Note: the PDK is modified. The flow below ran on ASAP7 with modified .lib files, in which the cells' delays, pin capacitances and power were randomly rescaled. The results are therefore not those of the original ASAP7. The other PDK files (.lef, .gds, wire RC) are unchanged.

==> src/rtl/mux_arb.sv <==
// Purpose: CH-way valid/ready multiplexer with round-robin or fixed-select grant into one output register.
// Latency: 1 cycle from input handshake to out/out_valid; one word per cycle while out_ready stays high.
// Backpressure: while the held word is stalled (out_valid && !out_ready) every in_ready is 0.
module mux_arb #(
    parameter int N = 8,
    parameter int CH = 4,
    localparam int SEL_W = $clog2(CH)
) (
    input  logic              clk,
    input  logic              rst,
    input  logic [CH*N-1:0]   in_data,
    input  logic [CH-1:0]     in_valid,
    output logic [CH-1:0]     in_ready,
    input  logic              mode,
    input  logic [SEL_W-1:0]  sel,
    output logic [N-1:0]      out,
    output logic [SEL_W-1:0]  out_ch,
    output logic              out_valid,
    input  logic              out_ready
);

    typedef struct packed {
        logic [N-1:0]     dat;
        logic [SEL_W-1:0] ch;
        logic             vld;
    } out_reg_t;

    out_reg_t         oreg;
    logic [SEL_W-1:0] ptr;

    logic             accept;
    logic             rr_hit;
    logic [SEL_W-1:0] rr_g;
    logic [SEL_W-1:0] rr_idx;
    logic             fx_hit;
    logic             gnt_hit;
    logic [SEL_W-1:0] gnt;
    logic [N-1:0]     gnt_dat;
    logic             xfer;

    assign accept = !oreg.vld || out_ready;

    // Search ptr+1, ptr+2, ... wrapping at CH-1 so the last winner has lowest priority.
    always_comb begin
        rr_hit = 1'b0;
        rr_g   = '0;
        rr_idx = ptr;
        for (int i = 0; i < CH; i++) begin
            rr_idx = (rr_idx == SEL_W'(CH - 1)) ? '0 : rr_idx + 1'b1;
            if (!rr_hit && in_valid[rr_idx]) begin
                rr_hit = 1'b1;
                rr_g   = rr_idx;
            end
        end
    end

    always_comb begin
        fx_hit = 1'b0;
        if (int'(sel) < CH) begin
            fx_hit = in_valid[sel];
        end
    end

    assign gnt     = mode ? sel : rr_g;
    assign gnt_hit = mode ? fx_hit : rr_hit;
    assign gnt_dat = in_data[int'(gnt)*N +: N];

    always_comb begin
        in_ready = '0;
        if (!rst && accept && gnt_hit) begin
            in_ready[gnt] = 1'b1;
        end
    end

    assign xfer = |(in_valid & in_ready);

    always_ff @(posedge clk or posedge rst) begin
        if (rst) begin
            oreg <= '0;
            ptr  <= SEL_W'(CH - 1);
        end else if (xfer) begin
            oreg.dat <= gnt_dat;
            oreg.ch  <= gnt;
            oreg.vld <= 1'b1;
            ptr      <= gnt;
        end else if (oreg.vld && out_ready) begin
            oreg.vld <= 1'b0;
        end
    end

    assign out       = oreg.dat;
    assign out_ch    = oreg.ch;
    assign out_valid = oreg.vld;

endmodule
==> config.mk <==
export PLATFORM = asap7
export DESIGN_NAME = mux_arb
export DESIGN_NICKNAME = d
export VERILOG_FILES = /design/src/rtl/mux_arb.sv
export SDC_FILE = /design/constraint.sdc
export NUM_CORES = 1
export LEC_CHECK = 0
export ABC_AREA = 1
export BC_NLDM_LIB_FILES = /design/modified/asap7sc7p5t_AO_RVT_FF_nldm_211120.lib /design/modified/asap7sc7p5t_INVBUF_RVT_FF_nldm_220122.lib /design/modified/asap7sc7p5t_OA_RVT_FF_nldm_211120.lib /design/modified/asap7sc7p5t_SIMPLE_RVT_FF_nldm_211120.lib /design/modified/asap7sc7p5t_SEQ_RVT_FF_nldm_220123.lib
export BUFFER_PORTS_ARGS = -buffer_cell BUFx2_ASAP7_75t_R
export CAP_MARGIN = 20
export CORE_MARGIN = 2
export CORE_UTILIZATION = 56
export CORNER = BC
export DETAILED_ROUTE_END_ITERATION = 8
export PLACE_DENSITY = 0.88
export SYNTH_ARGS = -nofsm -noshare
export SYNTH_HDL_FRONTEND = slang
export SYNTH_SLANG_ARGS = --single-unit
==> constraint.sdc <==
# times in ps, capacitances in fF
create_clock -name clk -period 441 [get_ports clk]
set_input_delay 0 -clock clk [delete_from_list [all_inputs] [get_ports clk]]
set_output_delay 0 -clock clk [all_outputs]
set_load 3 [all_outputs]
==> asap7_excerpts/config.mk <==
# From asap7/config.mk (excerpt)
# The design's config.mk overrides what is set with ?=.
export DONT_USE_CELLS          = *x1p*_ASAP7* *xp*_ASAP7*
export DONT_USE_CELLS          += SDF* ICG*
export IO_PLACER_H             ?= M4
export IO_PLACER_V             ?= M5
export PLACE_DENSITY ?= 0.60
export MIN_ROUTING_LAYER       ?= M2
export MIN_CLK_ROUTING_LAYER   ?= M4
export MAX_ROUTING_LAYER       ?= M7
==> asap7_excerpts/tech.lef <==
# From asap7/lef/asap7_tech_1x_201209.lef (excerpt)
LAYER M2
  TYPE ROUTING ;
  DIRECTION HORIZONTAL ;
  WIDTH 0.018 ;
  PITCH 0.045 0.036 ;
END M2
LAYER M3
  TYPE ROUTING ;
  DIRECTION VERTICAL ;
  PITCH 0.036 ;
  WIDTH 0.018 ;
END M3
LAYER M4
  TYPE ROUTING ;
  DIRECTION HORIZONTAL ;
  PITCH 0.048 ;
  WIDTH 0.024 ;
END M4
LAYER M5
  TYPE ROUTING ;
  DIRECTION VERTICAL ;
  PITCH 0.048 ;
  WIDTH 0.024 ;
END M5
LAYER M6
  TYPE ROUTING ;
  DIRECTION HORIZONTAL ;
  PITCH 0.064 ;
  WIDTH 0.032 ;
END M6
LAYER M7
  TYPE ROUTING ;
  DIRECTION VERTICAL ;
  PITCH 0.064 ;
  WIDTH 0.032 ;
  TYPE ROUTING ;
  DIRECTION VERTICAL ;
END M7
# From asap7/lef/asap7sc7p5t_28_R_1x_220121a.lef (excerpt)
SITE asap7sc7p5t
  CLASS CORE ;
  SIZE 0.054 BY 0.270 ;
END asap7sc7p5t
==> asap7_excerpts/setRC.tcl <==
# From asap7/setRC.tcl (excerpt)
# Resistance in kohm and capacitance in fF, per um of wire. Final timing uses extracted values instead.
set_layer_rc -layer M2 -resistance 4.62311E-02 -capacitance 1.84542E-01
set_layer_rc -layer M3 -resistance 3.63251E-02 -capacitance 1.53955E-01
set_layer_rc -layer M4 -resistance 2.03083E-02 -capacitance 1.89434E-01
set_layer_rc -layer M5 -resistance 1.93005E-02 -capacitance 1.71593E-01
set_layer_rc -layer M6 -resistance 1.18619E-02 -capacitance 1.76146E-01
set_layer_rc -layer M7 -resistance 1.25311E-02 -capacitance 1.47030E-01
set_wire_rc -signal -resistance 3.23151E-02 -capacitance 1.73323E-01
set_wire_rc -clock -resistance 5.13971E-02 -capacitance 1.44549E-01
==> asap7_excerpts/modified/cells.lib <==
/* Modified .lib (not the original ASAP7 values) */
/* Excerpt of the modified library that the flow read. It holds, for a selection of cell families,
   the type with the most instances after synthesis of run 1. Some cells of the worst setup path
   after layout of run 1 are included. Some of that path's arcs have their delay table, with only
   the index points near the path's slews and loads. Further tables are examples, with their first
   few index points only. Units and nominal conditions, the same in each file, are given once. Other
   cells, attributes and tables are omitted. */
/* /design/modified/asap7sc7p5t_AO_RVT_FF_nldm_211120.lib (modified) */
library (asap7sc7p5t_AO_RVT_FF_nldm_211120) {
  delay_model : table_lookup;
  capacitive_load_unit (1,ff);
  leakage_power_unit : "1pW";
  time_unit : "1ps";
  voltage_unit : "1V";
  nom_voltage : 0.77;
  lu_table_template (delay_template_7x7_x1) {
    variable_1 : input_net_transition;
    variable_2 : total_output_net_capacitance;
  }
  power_lut_template (power_template_7x7_x1) {
    variable_1 : input_transition_time;
    variable_2 : total_output_net_capacitance;
  }
  cell (AOI21x1_ASAP7_75t_R) {
    area : 0.11664;
    leakage_power () {
      value : 54.939;
    }
    pin (Y) {
      direction : output;
      function : "(!A1 * !B) + (!A2 * !B)";
      timing () {
        related_pin : "A1";
        timing_sense : negative_unate;
        timing_type : combinational;
        cell_rise (delay_template_7x7_x1) {
          index_1 ("5, 10, 20");
          index_2 ("0.36, 0.72");
          values ( \
            "5.1326, 6.02376", \
            "5.94118, 6.93188", \
            "7.04745, 8.18819" \
          );
        }
      }
      internal_power () {
        related_pin : "B";
        when : "(!A1 * !A2)";
        rise_power (power_template_7x7_x1) {
          index_1 ("5, 10");
          index_2 ("0.36, 0.72");
          values ( \
            "0.367024, 0.372428", \
            "0.360847, 0.363845" \
          );
        }
      }
    }
    pin (A1) {
      direction : input;
      capacitance : 1.06622;
    }
    pin (A2) {
      direction : input;
      capacitance : 0.937202;
    }
    pin (B) {
      direction : input;
      capacitance : 1.06779;
    }
  }
}
/* /design/modified/asap7sc7p5t_INVBUF_RVT_FF_nldm_220122.lib (modified) */
library (asap7sc7p5t_INVBUF_RVT_FF_nldm_211120) {
  lu_table_template (delay_template_7x7_x1) {
    variable_1 : input_net_transition;
    variable_2 : total_output_net_capacitance;
  }
  cell (BUFx2_ASAP7_75t_R) {
    area : 0.0729;
    pin (Y) {
      direction : output;
      function : "A";
      timing () {
        related_pin : "A";
        timing_sense : positive_unate;
        timing_type : combinational;
        cell_fall (delay_template_7x7_x1) {
          index_1 ("20, 40, 80");
          index_2 ("2.88, 5.76, 11.52");
          values ( \
            "18.1377, 21.5098, 27.6487", \
            "22.4843, 25.9714, 32.191", \
            "28.5404, 32.1236, 38.5154" \
          );
        }
      }
    }
    pin (A) {
      direction : input;
      capacitance : 0.536649;
    }
  }
  cell (BUFx6f_ASAP7_75t_R) {
    area : 0.1458;
    leakage_power () {
      value : 120.028;
    }
    pin (Y) {
      direction : output;
      function : "A";
    }
    pin (A) {
      direction : input;
      capacitance : 1.23984;
    }
  }
  cell (INVx1_ASAP7_75t_R) {
    area : 0.04374;
    leakage_power () {
      value : 14.6773;
    }
    pin (Y) {
      direction : output;
      function : "!A";
    }
    pin (A) {
      direction : input;
      capacitance : 0.670042;
    }
  }
  cell (INVx2_ASAP7_75t_R) {
    area : 0.05832;
    pin (Y) {
      direction : output;
      function : "!A";
      timing () {
        related_pin : "A";
        timing_sense : negative_unate;
        timing_type : combinational;
        cell_fall (delay_template_7x7_x1) {
          index_1 ("40, 80");
          index_2 ("11.52, 23.04");
          values ( \
            "29.1433, 44.1215", \
            "38.1846, 57.0608" \
          );
        }
      }
    }
    pin (A) {
      direction : input;
      capacitance : 1.29404;
    }
  }
}
/* /design/modified/asap7sc7p5t_OA_RVT_FF_nldm_211120.lib (modified) */
library (asap7sc7p5t_OA_RVT_FF_nldm_211120) {
  lu_table_template (delay_template_7x7_x1) {
    variable_1 : input_net_transition;
    variable_2 : total_output_net_capacitance;
  }
  cell (OAI21x1_ASAP7_75t_R) {
    area : 0.11664;
    leakage_power () {
      value : 38.4613;
    }
    pin (Y) {
      direction : output;
      function : "(!A1 * !A2) + (!B)";
      timing () {
        related_pin : "A2";
        timing_sense : negative_unate;
        timing_type : combinational;
        cell_rise (delay_template_7x7_x1) {
          index_1 ("5, 10");
          index_2 ("5.76, 11.52, 23.04");
          values ( \
            "17.6523, 30.2096, 55.3054", \
            "18.7084, 31.284, 56.3925" \
          );
        }
      }
    }
    pin (A1) {
      direction : input;
      capacitance : 1.16486;
    }
    pin (A2) {
      direction : input;
      capacitance : 1.01418;
    }
    pin (B) {
      direction : input;
      capacitance : 1.29616;
    }
  }
}
/* /design/modified/asap7sc7p5t_SIMPLE_RVT_FF_nldm_211120.lib (modified) */
library (asap7sc7p5t_SIMPLE_RVT_FF_nldm_250407) {
  lu_table_template (delay_template_7x7) {
    variable_1 : input_net_transition;
    variable_2 : total_output_net_capacitance;
  }
  power_lut_template (power_template_7x7) {
    variable_1 : input_transition_time;
    variable_2 : total_output_net_capacitance;
  }
  cell (AND2x2_ASAP7_75t_R) {
    area : 0.08748;
    cell_leakage_power : 42.9531;
    leakage_power () {
      value : 42.9531;
    }
    pin (Y) {
      direction : output;
      function : "(A * B)";
      timing () {
        related_pin : "A";
        timing_sense : positive_unate;
        timing_type : combinational;
        cell_rise (delay_template_7x7) {
          index_1 ("5, 10");
          index_2 ("1.44, 2.88, 5.76");
          values ( \
            "12.9006, 15.1096, 18.9201", \
            "13.7617, 15.9686, 19.774" \
          );
        }
      }
    }
    pin (A) {
      direction : input;
      capacitance : 0.429801;
    }
    pin (B) {
      direction : input;
      capacitance : 0.438528;
    }
  }
  cell (NAND2x1_ASAP7_75t_R) {
    area : 0.08748;
    cell_leakage_power : 58.4182;
    leakage_power () {
      value : 58.4182;
    }
    pin (Y) {
      direction : output;
      function : "(!A) + (!B)";
      internal_power () {
        related_pin : "B";
        rise_power (power_template_7x7) {
          index_1 ("5, 10");
          index_2 ("0.72, 1.44, 2.88");
          values ( \
            "0.282301, 0.308647, 0.332752", \
            "0.257475, 0.280333, 0.306919" \
          );
        }
      }
    }
    pin (A) {
      direction : input;
      capacitance : 1.01424;
    }
    pin (B) {
      direction : input;
      capacitance : 1.01572;
    }
  }
  cell (NAND2x2_ASAP7_75t_R) {
    area : 0.1458;
    pin (Y) {
      direction : output;
      function : "(!A) + (!B)";
      timing () {
        related_pin : "B";
        timing_sense : negative_unate;
        timing_type : combinational;
        cell_fall (delay_template_7x7) {
          index_1 ("40, 80");
          index_2 ("1.44, 2.88");
          values ( \
            "7.05718, 9.57149", \
            "8.19888, 11.4638" \
          );
        }
      }
    }
    pin (A) {
      direction : input;
      capacitance : 1.97314;
    }
    pin (B) {
      direction : input;
      capacitance : 2.08845;
    }
  }
  cell (NOR2x1_ASAP7_75t_R) {
    area : 0.08748;
    cell_leakage_power : 25.6888;
    leakage_power () {
      value : 25.6888;
    }
    pin (Y) {
      direction : output;
      function : "(!A * !B)";
      timing () {
        related_pin : "B";
        timing_sense : negative_unate;
        timing_type : combinational;
        cell_fall (delay_template_7x7) {
          index_1 ("20, 40");
          index_2 ("0.72, 1.44");
          values ( \
            "10.7486, 13.9403", \
            "13.5618, 17.7106" \
          );
        }
      }
    }
    pin (A) {
      direction : input;
      capacitance : 0.926024;
    }
    pin (B) {
      direction : input;
      capacitance : 0.938561;
    }
  }
  cell (TIEHIx1_ASAP7_75t_R) {
    area : 0.04374;
    cell_leakage_power : 0.33729;
    leakage_power () {
      value : 0.33729;
    }
    pin (H) {
      direction : output;
      function : "1";
    }
  }
  cell (XNOR2x2_ASAP7_75t_R) {
    area : 0.16038;
    cell_leakage_power : 95.7063;
    leakage_power () {
      value : 95.7063;
    }
    pin (Y) {
      direction : output;
      function : "(A * B) + (!A * !B)";
      timing () {
        related_pin : "A";
        timing_sense : non_unate;
        timing_type : combinational;
        cell_rise (delay_template_7x7) {
          index_1 ("5, 10, 20");
          index_2 ("1.44, 2.88");
          values ( \
            "17.0029, 18.8622", \
            "17.9504, 19.8141", \
            "19.6086, 21.4699" \
          );
        }
      }
    }
    pin (A) {
      direction : input;
      capacitance : 0.865792;
    }
    pin (B) {
      direction : input;
      capacitance : 0.811472;
    }
  }
}
/* /design/modified/asap7sc7p5t_SEQ_RVT_FF_nldm_220123.lib (modified) */
library (asap7sc7p5t_SEQ_RVT_FF_nldm_220123) {
  lu_table_template (delay_template_7x7) {
    variable_1 : input_net_transition;
    variable_2 : total_output_net_capacitance;
  }
  power_lut_template (passive_power_template_7x1) {
    variable_1 : input_transition_time;
  }
  cell (DFFASRHQNx1_ASAP7_75t_R) {
    area : 0.37908;
    leakage_power () {
      value : 97.2422;
    }
    pin (QN) {
      direction : output;
      function : "IQN";
      timing () {
        related_pin : "CLK";
        timing_sense : non_unate;
        timing_type : rising_edge;
        cell_fall (delay_template_7x7) {
          index_1 ("5, 10, 20, 40");
          index_2 ("11.52, 23.04");
          values ( \
            "89.9071, 124.573", \
            "91.8251, 126.461", \
            "95.3281, 129.957", \
            "100.522, 135.194" \
          );
        }
      }
    }
    pin (CLK) {
      direction : input;
      capacitance : 0.367301;
      internal_power () {
        when : "(!D * !RESETN * !SETN * !QN)";
        rise_power (passive_power_template_7x1) {
          index_1 ("5, 10");
          values ( \
            "0.57534, 0.567015" \
          );
        }
      }
    }
    pin (D) {
      direction : input;
      capacitance : 0.455103;
    }
    pin (RESETN) {
      direction : input;
      capacitance : 0.586124;
    }
    pin (SETN) {
      direction : input;
      capacitance : 0.850056;
    }
    ff (IQN,IQNN) {
      clear : "!SETN";
      clocked_on : "CLK";
      next_state : "!D";
      preset : "!RESETN";
    }
  }
}
Results with the modified .lib:
## Word level (Yosys, flattened, before mapping)

Index checks and enable logic that the tools add are counted.

| operators by class | value |
|---|---|
| $add $sub $neg | 4 |
| order comparisons | 7 |
| equality and inequality tests | 4 |
| shift-type cells | 1 |
| mux-type cells | 29 |
| bitwise gates (word level) | 1 |
| reductions and logical operators | 15 |

Operators with widths:

| cell | number |
|---|---|
| $shiftx 32x6->8 | 1 |
| $lt 2x3->1 const B | 6 |
| $mux 2 | 9 |
| $mux 1 | 13 |
| $bmux 1 s2 | 5 |
| $add 2x1->2 const B | 4 |
| $eq 2x2->1 const B | 4 |
| $logic_and 1x1->1 | 7 |
| $logic_not 1->1 | 5 |
| $and 4x4->4 | 1 |
| $mux 4 | 1 |
| $reduce_or 4->1 | 1 |
| $demux 1 s2 | 1 |
| $ge 2x1->1 const B | 1 |
| $reduce_bool 2->1 | 1 |
| $logic_or 1x1->1 | 1 |

| storage, ports and cells | value |
|---|---|
| register bits after elaboration | 13 |
| input port bits | 42 |
| output and inout port bits | 15 |
| word-level logic and storage cells | 65 |

## Logic depth before layout (Yosys ltp)

Gate-level depths: netlist of run 1.

| depth | value |
|---|---|
| word-level depth | 23 |
| gate-level depth with buffers | 15 |
| depth with buffers taken out | 13 |

## Worst setup path after synthesis of run 1

Ideal clock, no wire load.

| path | value |
|---|---|
| path type | register -> register |
| from | register ptr[0] |
| to | register oreg (netlist bit out[5]) |
| arrival | 208.7 ps |
| required time | 422.7 ps |
| path slack | 214.0 ps |
| cell stages (with the launch flop) | 13 |
| clock period less this slack | 227.0 ps |
| cells stage by stage | DFFASRHQNx1 BUFx12f NAND2x2 OAI21x1 NOR2x2 AND2x2 AOI21x1 OAI21x1 BUFx6f NAND2x1 AOI21x1 OAI21x1 NAND2x2 |

| between the ends | value |
|---|---|
| longest elaborated chain between the ends | 22 |
| elaborated cells on any way between the ends | 46 |
| classes of those cells | add/sub (4); order compare (2); eq/ne (4); shift (1); mux (25); bitwise (1); reduce/logical (9) |

Ends and longest elaborated chain:

| element | RTL line | text |
|---|---|---|
| start, declared | 29 | `logic [SEL_W-1:0] ptr;` |
| start signal, assigned | 80 | `ptr <= SEL_W'(CH - 1);` |
| start signal, assigned | 85 | `ptr <= gnt;` |
| $add 2x1->2 / $eq 2x2->1 (equally long branches) | 49 | `rr_idx = (rr_idx == SEL_W'(CH - 1)) ? '0 : rr_idx + 1'b1;` |
| $mux 2 (*) | 49 |  |
| parallel branches: the longest is 20 deep, another holds $lt 2x3->1 | - |  |
| end, declared | 28 | `out_reg_t oreg;` |

Mark *: on every way between the ends. The select of a mux whose other input is x is not followed.
A chain may end at the register's enable or synchronous reset.

## Worst setup path in the final report of run 1

| path | value |
|---|---|
| from | register ptr[0] |
| to | output port in_ready[2] |

| between the ends | value |
|---|---|
| longest elaborated chain between the ends | 20 |
| elaborated cells on any way between the ends | 43 |
| classes of those cells | add/sub (4); order compare (2); eq/ne (4); mux (25); reduce/logical (8) |

Ends and longest elaborated chain:

| element | RTL line | text |
|---|---|---|
| $add 2x1->2 / $eq 2x2->1 (equally long branches) | 49 |  |
| $mux 2 (*) | 49 |  |
| parallel branches: the longest is 17 deep, another holds $lt 2x3->1 | - |  |
| $mux 4 (*) | 70 | `if (!rst && accept && gnt_hit) begin` |
| end, declared | 13 | `output logic [CH-1:0] in_ready,` |

Marks and branches as above.

## The excerpt's cells in the synthesized netlist of run 1

Instances and area:

| cell | number | area of all instances (sq um) |
|---|---|---|
| NAND2x1 | 57 | 4.986 |
| INVx1 | 24 | 1.050 |
| AOI21x1 | 19 | 2.216 |
| OAI21x1 | 19 | 2.216 |
| NAND2x2 | 14 | 2.041 |
| DFFASRHQNx1 | 13 | 4.928 |
| NOR2x1 | 9 | 0.787 |
| AND2x2 | 4 | 0.350 |
| BUFx6f | 2 | 0.292 |
| XNOR2x2 | 1 | 0.160 |
| BUFx2 | 1 | 0.073 |
| INVx2 | 1 | 0.058 |
| TIEHIx1 | 1 | 0.044 |
| other types (11) | 22 | 2.785 |
| total | 187 | 21.987 |

## Worst setup path after layout of run 1, arc by arc

Extracted parasitics: loads include the wires, and delays are computed at the effective capacitance, not at the whole load.

| launch | value |
|---|---|
| path type | register -> output |
| launch clock arrival | 26.0 ps |

Arc by arc:

| cell | arc | edge in and out | input wire delay (ps) | input slew (ps) | fanout | load capacitance (fF) | cell delay (ps) |
|---|---|---|---|---|---|---|---|
| DFFASRHQNx1 | CLK->QN | rise->fall | 0.0 | 13.9 | 10 | 14.66 | 101.4 |
| OAI21x1 | A1->Y | fall->rise | 2.1 | 108.1 | 4 | 6.20 | 41.0 |
| NAND2x2 | B->Y | rise->fall | 0.4 | 53.0 | 2 | 2.45 | 9.3 |
| NAND2x1 | B->Y | fall->rise | 0.2 | 13.1 | 2 | 1.81 | 9.1 |
| INVx1 | A->Y | rise->fall | 0.1 | 12.9 | 1 | 1.14 | 8.2 |
| NAND2x1 | B->Y | fall->rise | 0.1 | 9.8 | 1 | 1.42 | 7.5 |
| NAND3x1 | A->Y | rise->fall | 0.1 | 12.1 | 1 | 1.10 | 5.9 |
| OAI21x1 | A2->Y | fall->rise | 0.1 | 8.3 | 11 | 14.12 | 35.8 |
| INVx2 | A->Y | rise->fall | 0.5 | 77.0 | 10 | 11.54 | 36.7 |
| NAND2x1 | A->Y | fall->rise | 0.8 | 50.0 | 3 | 3.91 | 23.3 |
| NOR2x1 | B->Y | rise->fall | 0.2 | 28.5 | 1 | 0.78 | 12.2 |
| BUFx2 | A->Y | fall->fall | 0.1 | 29.7 | 1 | 3.60 | 20.7 |

| end of the path | value |
|---|---|
| arrival | 342.6 ps |
| required time | 441.0 ps |
| path slack | 98.4 ps |

Results with the modified .lib:
==> metrics.txt, run 1 <==
clock sink count=13; area growth from synthesis to layout=33.8%; share of layout cells above drive strength 1=40.9%; RePlAce Congestion=0.530; post-route minimum period=343 ps; Port-buffer cells=56; CTS max path bufs=2; Hold Buf Count CTS=28; postcts setup bufs=0; antenna cells=0; Final Core Density=79.7%; final wirelength=519 µm; final setup fails=0; residual DRC count=0; Synth Warn #=1; Layout Cells excl Fill=325; Slowest cell on crit path=DFFASRHQNx1; CTS resizes=0; critical path cell sequence=OAI21x1 -> NAND2x2 -> NAND2x1 -> INVx1 -> NAND2x1 -> NAND3x1 -> OAI21x1 -> INVx2 -> NAND2x1 -> NOR2x1 -> BUFx2; die height=10.3 µm; Rows=22; CTS tree=done; ANT nets after route=0; placed cell count=293; clk root buf=BUFx2; Pwr per Cell Area=18,800 nW/µm²; top cell type's share of synthesized area=22.7%; first-pass GRT wire length=849 µm; via count=1,797; Yosys cell types=24; Top Ports=57; Starting DRT DRC Count=18; CP max FO=11; cell with the most instances after synthesis=NAND2x1; unrepaired setup endpoints after global routing=false; Clk pin slew, worst setup/hold paths=14 ps; hpwl dp=407 µm; predominant post-synthesis flop cell=DFFASRHQNx1; sequential-to-total area share from yosys stat=22.4%; gate count of the mapped netlist=187; fin crit share=77.7%; worst setup path class=reg2out; cell repeated most along the worst path=NAND2x1; number of buffers created by CTS=3; cell family with most CP delay=flip-flops; Hold Crit Class=in2reg; fraction of registers with async set/reset=100%; core box area=36.9 µm²; Max-Cap Viols=0; die area=105 µm²; post-route cell area=29.4 µm²; setup TNS=0 ps; Clock Skew=1.70 ps; outcome=completed; die width=10.3 µm; Netlist Area Pre-Place=22.0 µm²; Arrival @ worst endpoint=343 ps; Worst-Skew Late Latency=26 ps; M4 WL=58 µm; post-place instance area=27.1 µm²; Nets=324; Max IR drop VDD=5150 µV; Fmax achieved=2920 MHz; Least-Margin Pin Slew=125 ps; All-Layer GR Usage=6.09%; Startpoint Class=flip-flop; largest net degree at the start of global routing=19; WL M2=173 µm; Avg WL per Cell=1.60 µm; Mapped Avg Cell Area=0.118 µm²; CTS H-tree depth=1; crit-path max cell delay=101 ps; Buf/Inv on CP=3; Slew Limit Fails=0; Initial Util=59.6%; First-pass DRT Iterations=2; Synth area leader=NAND2x1; critical path required time=441 ps; slew margin rel.=60.9%; GRT overflow=0; leakage power=10.1 nW; Post-synth top cells=57 x NAND2x1, 24 x INVx1, 19 x AOI21x1, 19 x OAI21x1, 14 x NAND2x2; Seq cells post-synth=13; DR vias/cell=5.53; vias in the first global route=1,750; crit path capture type=output port; Synth area leaders=NAND2x1 23%, DFFASRHQNx1 22%, AOI21x1 10%, OAI21x1 10%, NAND2x2 9.3%; DR WL M3=250 µm; final hold violations=0
-- routing by layer --
metal  share of wire, %  vias to the layer above  GRT usage, %
M7                    0                        -             0
M6                    0                        0             0
M5                  6.7                        0          3.02
M4                   11                       30          3.19
M3                   48                       98          12.2
M2                   33                      917          11.4
M1                    -                      752             -
-- power breakdown --
group          switching [mW]  internal, mW  total (mW)
sequential             0.0220         0.122       0.144
clock                  0.0122        0.0128      0.0250
combinational           0.220         0.165       0.384
-- worst paths after layout --
check,from,endpoint,slack [ps],depth (start not counted)
worst max-delay path,ptr[0],in_ready[2],98,11
worst min-delay path,in_data[7],out[7],2,6
worst max register to register,ptr[0],out[2],121,12
worst min register to register,out_ch[1],out_ch[1],45,1
max in group asynchronous,rst,ptr[1],395,4
min in group asynchronous,rst,out[7],3,4
-- area by class of cell --
| cell class | count | area [µm²] |
|---|---|---|
| inverter | 27 | 1.31 |
| timing repair buffer | 85 | 6.27 |
| fill | 190 | 7.48 |
| tie | 13 | 0.569 |
| tap | 44 | 1.28 |
| multi-input combinational | 139 | 14.8 |
| clock buffer | 4 | 0.292 |
| sequential | 13 | 4.93 |
-- metrics by stage --
step	hold slack [ps]	worst slack [ps]	total power [mW]
after detailed placement	11.4	131	0.506
after global routing	2.00	83.6	0.575
after CTS	1.26	99.7	0.553
after global placement	10.7	137	0.498
after floorplan	-6.24	214	0.466
final	2.10	98.4	0.553
-- tightest hold or removal path, stage by stage --
cell and delay, ps:
BUFx2 10, NAND2x1 6, AOI21x1 6, OAI21x1 7
BUFx2 12, NAND2x2 3
-- flip-flops by register name (all words and copies together), names as in the netlist --
| register | cells |
|---|---|
| out | 8 |
| out_ch | 2 |
| ptr | 2 |
| out_valid | 1 |
-- logic make-up after synthesis --
logic type	share of synthesized area [%]
AO/OA/AOI/OAI	23.1
flip-flops	22.4
buffers and inverters	10.3
XOR/XNOR	1.46
AND/OR/NAND/NOR	42.6
other	0.199
-- cell usage in the layout (no fill, tap or decap) --
master       instances
OA21x2               2
NOR2x2               1
NAND2x1             57
INVx4                1
BUFx6f               1
TIEHIx1             13
INVx6                1
AOI21x1             19
XNOR2x2              1
INVx2                1
XOR2x2               1
INVx1               24
AND3x1               1
AO21x1               5
AND2x2               4
NAND3x1              6
NOR2x1               9
DFFASRHQNx1         13
BUFx2               88
NAND2x2             14
OAI21x1             19
Power figures use the tool's default switching activity.
==> run 2: changes to the inputs <==
--- a/config.mk
+++ b/config.mk
@@ -10,10 +10,10 @@
 export BUFFER_PORTS_ARGS = -buffer_cell BUFx2_ASAP7_75t_R
 export CAP_MARGIN = 20
 export CORE_MARGIN = 2
-export CORE_UTILIZATION = 56
+export CORE_UTILIZATION = 47
 export CORNER = BC
 export DETAILED_ROUTE_END_ITERATION = 8
-export PLACE_DENSITY = 0.88
+export PLACE_DENSITY = 0.79
 export SYNTH_ARGS = -nofsm -noshare
 export SYNTH_HDL_FRONTEND = slang
 export SYNTH_SLANG_ARGS = --single-unit
==> constraint.sdc (replaced) <==
# times in ps, capacitances in fF
create_clock -name clk -period 280 [get_ports clk]
set_input_delay 0 -clock clk [delete_from_list [all_inputs] [get_ports clk]]
set_output_delay 0 -clock clk [all_outputs]
set_load 3 [all_outputs]
Results with the modified .lib:
==> run 2 against run 1 <==
Compared with the run above: utilization shrank 11 points; cell area grew 1.7%; first-iteration DRC count grew 39%; critical path depth grew 3; power grew 58%; worst hold slack lost 0.084 ps.
==> metrics.txt, run 2 (synthesized netlist as in run 1, its figures left out) <==
commonest non-fill, non-tap cell in the layout=BUFx2 (unchanged); Startpoint Class=flip-flop (unchanged); clock sink count=13 (unchanged); final wirelength=517 µm (was 519 µm); Final Power=0.876 mW (was 0.553 mW); post-place instance area=27.6 µm² (was 27.1 µm²); CTS H-tree depth=1 (unchanged); share of layout cells above drive strength 1=42.0% (was 40.9%); worst hold slack=2.01 ps (was 2.10 ps); Top Ports=57 (unchanged); max reg flops=8 (unchanged); vias in the first global route=1,818 (was 1,750); post-route cell area=29.9 µm² (was 29.4 µm²); largest net degree at the start of global routing=19 (unchanged); Worst-Skew Late Latency=26 ps (about the same); # fillers=246 (was 190); Clk pin slew, worst setup/hold paths=14 ps (about the same); All-Layer GR Usage=5.48% (was 6.09%); leakage power=10.2 nW (was 10.1 nW); Port-buffer cells=56 (unchanged); placed cell count=302 (was 293); CP max FO=10 (was 11); clk root buf=BUFx2 (unchanged); critical path required time=280 ps (was 441 ps); Final Core Density=68.4% (was 79.7%); Clock Skew=1.68 ps (was 1.70 ps); area growth from synthesis to layout=36.0% (was 33.8%); Slew Limit Fails=0 (unchanged); outcome=completed (unchanged); antenna cells=0 (unchanged); CTS tree=done (unchanged); core box area=43.7 µm² (was 36.9 µm²); Arrival @ worst endpoint=261 ps (was 343 ps); die area=117 µm² (was 105 µm²); Least-Margin Pin Slew=76.0 ps (was 125 ps); CTS max path bufs=2 (unchanged); hpwl dp=420 µm (was 407 µm); die height=10.8 µm (was 10.3 µm); residual DRC count=0 (unchanged); slew margin rel.=76.2% (was 60.9%); GRT overflow=0 (unchanged); pre-CTS setup slack=45.8 ps (was 131 ps); Rows=24 (was 22); most frequent cells in the layout=88 x BUFx2, 57 x NAND2x1, 24 x INVx1, 19 x OAI21x1, 19 x AOI21x1 (unchanged); RePlAce Congestion=0.525 (was 0.530); unrepaired setup endpoints after global routing=false (unchanged); Fmax achieved=3830 MHz; via count=1,826 (was 1,797); worst setup path class=reg2out (unchanged); CTS resizes=0 (unchanged); crit path capture type=output port (unchanged); Nets=329 (was 324); Initial Util=50.3% (was 59.6%); final setup fails=0 (unchanged); die width=10.8 µm (was 10.3 µm); fin crit share=93.3%; First-pass DRT Iterations=2 (unchanged); Starting DRT DRC Count=25 (was 18); setup ws final=18.9 ps (was 98.4 ps); post-route minimum period=261 ps; final hold violations=0 (unchanged); Hold Crit Class=in2reg (unchanged); Max-Cap Viols=0 (unchanged); setup TNS=0 ps (unchanged); number of buffers created by CTS=3 (unchanged); ANT nets after route=0 (unchanged); Pwr per Cell Area=29,300 nW/µm² (was 18,800 nW/µm²); Layout Cells excl Fill=334 (was 325); Max IR drop VDD=6400 µV (was 5150 µV); Avg WL per Cell=1.55 µm (was 1.60 µm); first-pass GRT wire length=865 µm (was 849 µm); DR vias/cell=5.47 (was 5.53)
run 2: final timing paths:
kind / start / to / slack, ps / cells after the start
min in group asynchronous: rst / out_valid / 4 / 4
min: in_data[25] / out[1] / 2 / 6
max in group asynchronous: rst / ptr[0] / 232 / 4
min reg2reg: ptr[0] / ptr[0] / 44 / 1
max: ptr[0] / in_ready[2] / 19 / 14
max reg2reg: ptr[0] / out[0] / 20 / 16
run 2: power breakdown:
part	switching [mW]	total [mW]	leakage (nW)	internal, mW
clock	0.0191	0.0392	0.0800	0.0201
sequential	0.0182	0.211	0.751	0.192
combinational	0.366	0.626	9.39	0.260
total	0.403	0.876	10.2	0.473
run 2: final cells by class:
cell class / instances / area (µm²) / share of cell area (%)
tap: 48 / 1.40 / 4.68
inverter: 27 / 1.31 / 4.39
multi-input combinational: 139 / 14.8 / 49.3
sequential: 13 / 4.93 / 16.5
clock buffer: 4 / 0.292 / 0.975
tie: 13 / 0.569 / 1.90
timing repair buffer: 90 / 6.65 / 22.2
run 2: worst max-delay path, stage by stage (launching register included):
cell	delay [ps]
DFFASRHQNx1	56
BUFx3	25
INVx6	11
NAND2x2	6
NAND2x2	8
NAND2x1	9
NAND2x1	10
INVx1	8
NAND2x1	8
NAND3x1	6
OAI21x1	10
INVx2	21
NAND2x1	21
NOR2x1	11
BUFx2	18
run 2: timing repair:
action,4_1_cts,5_1_grt
hold buffers,28,0
hold endpoints to repair,22,0
setup buffers,0,0
run 2: metal layers:
layer / part of all wire (%) / wire length (µm) / vias to the layer above / GRT usage [%]
M7: 0 / 0 / - / 0
M6: 0 / 0 / 0 / 0
M5: 5.0 / 26 / 0 / 2.18
M4: 11 / 58 / 27 / 2.72
M3: 49 / 253 / 103 / 11.1
M2: 34 / 178 / 934 / 10.7
M1: - / - / 762 / -
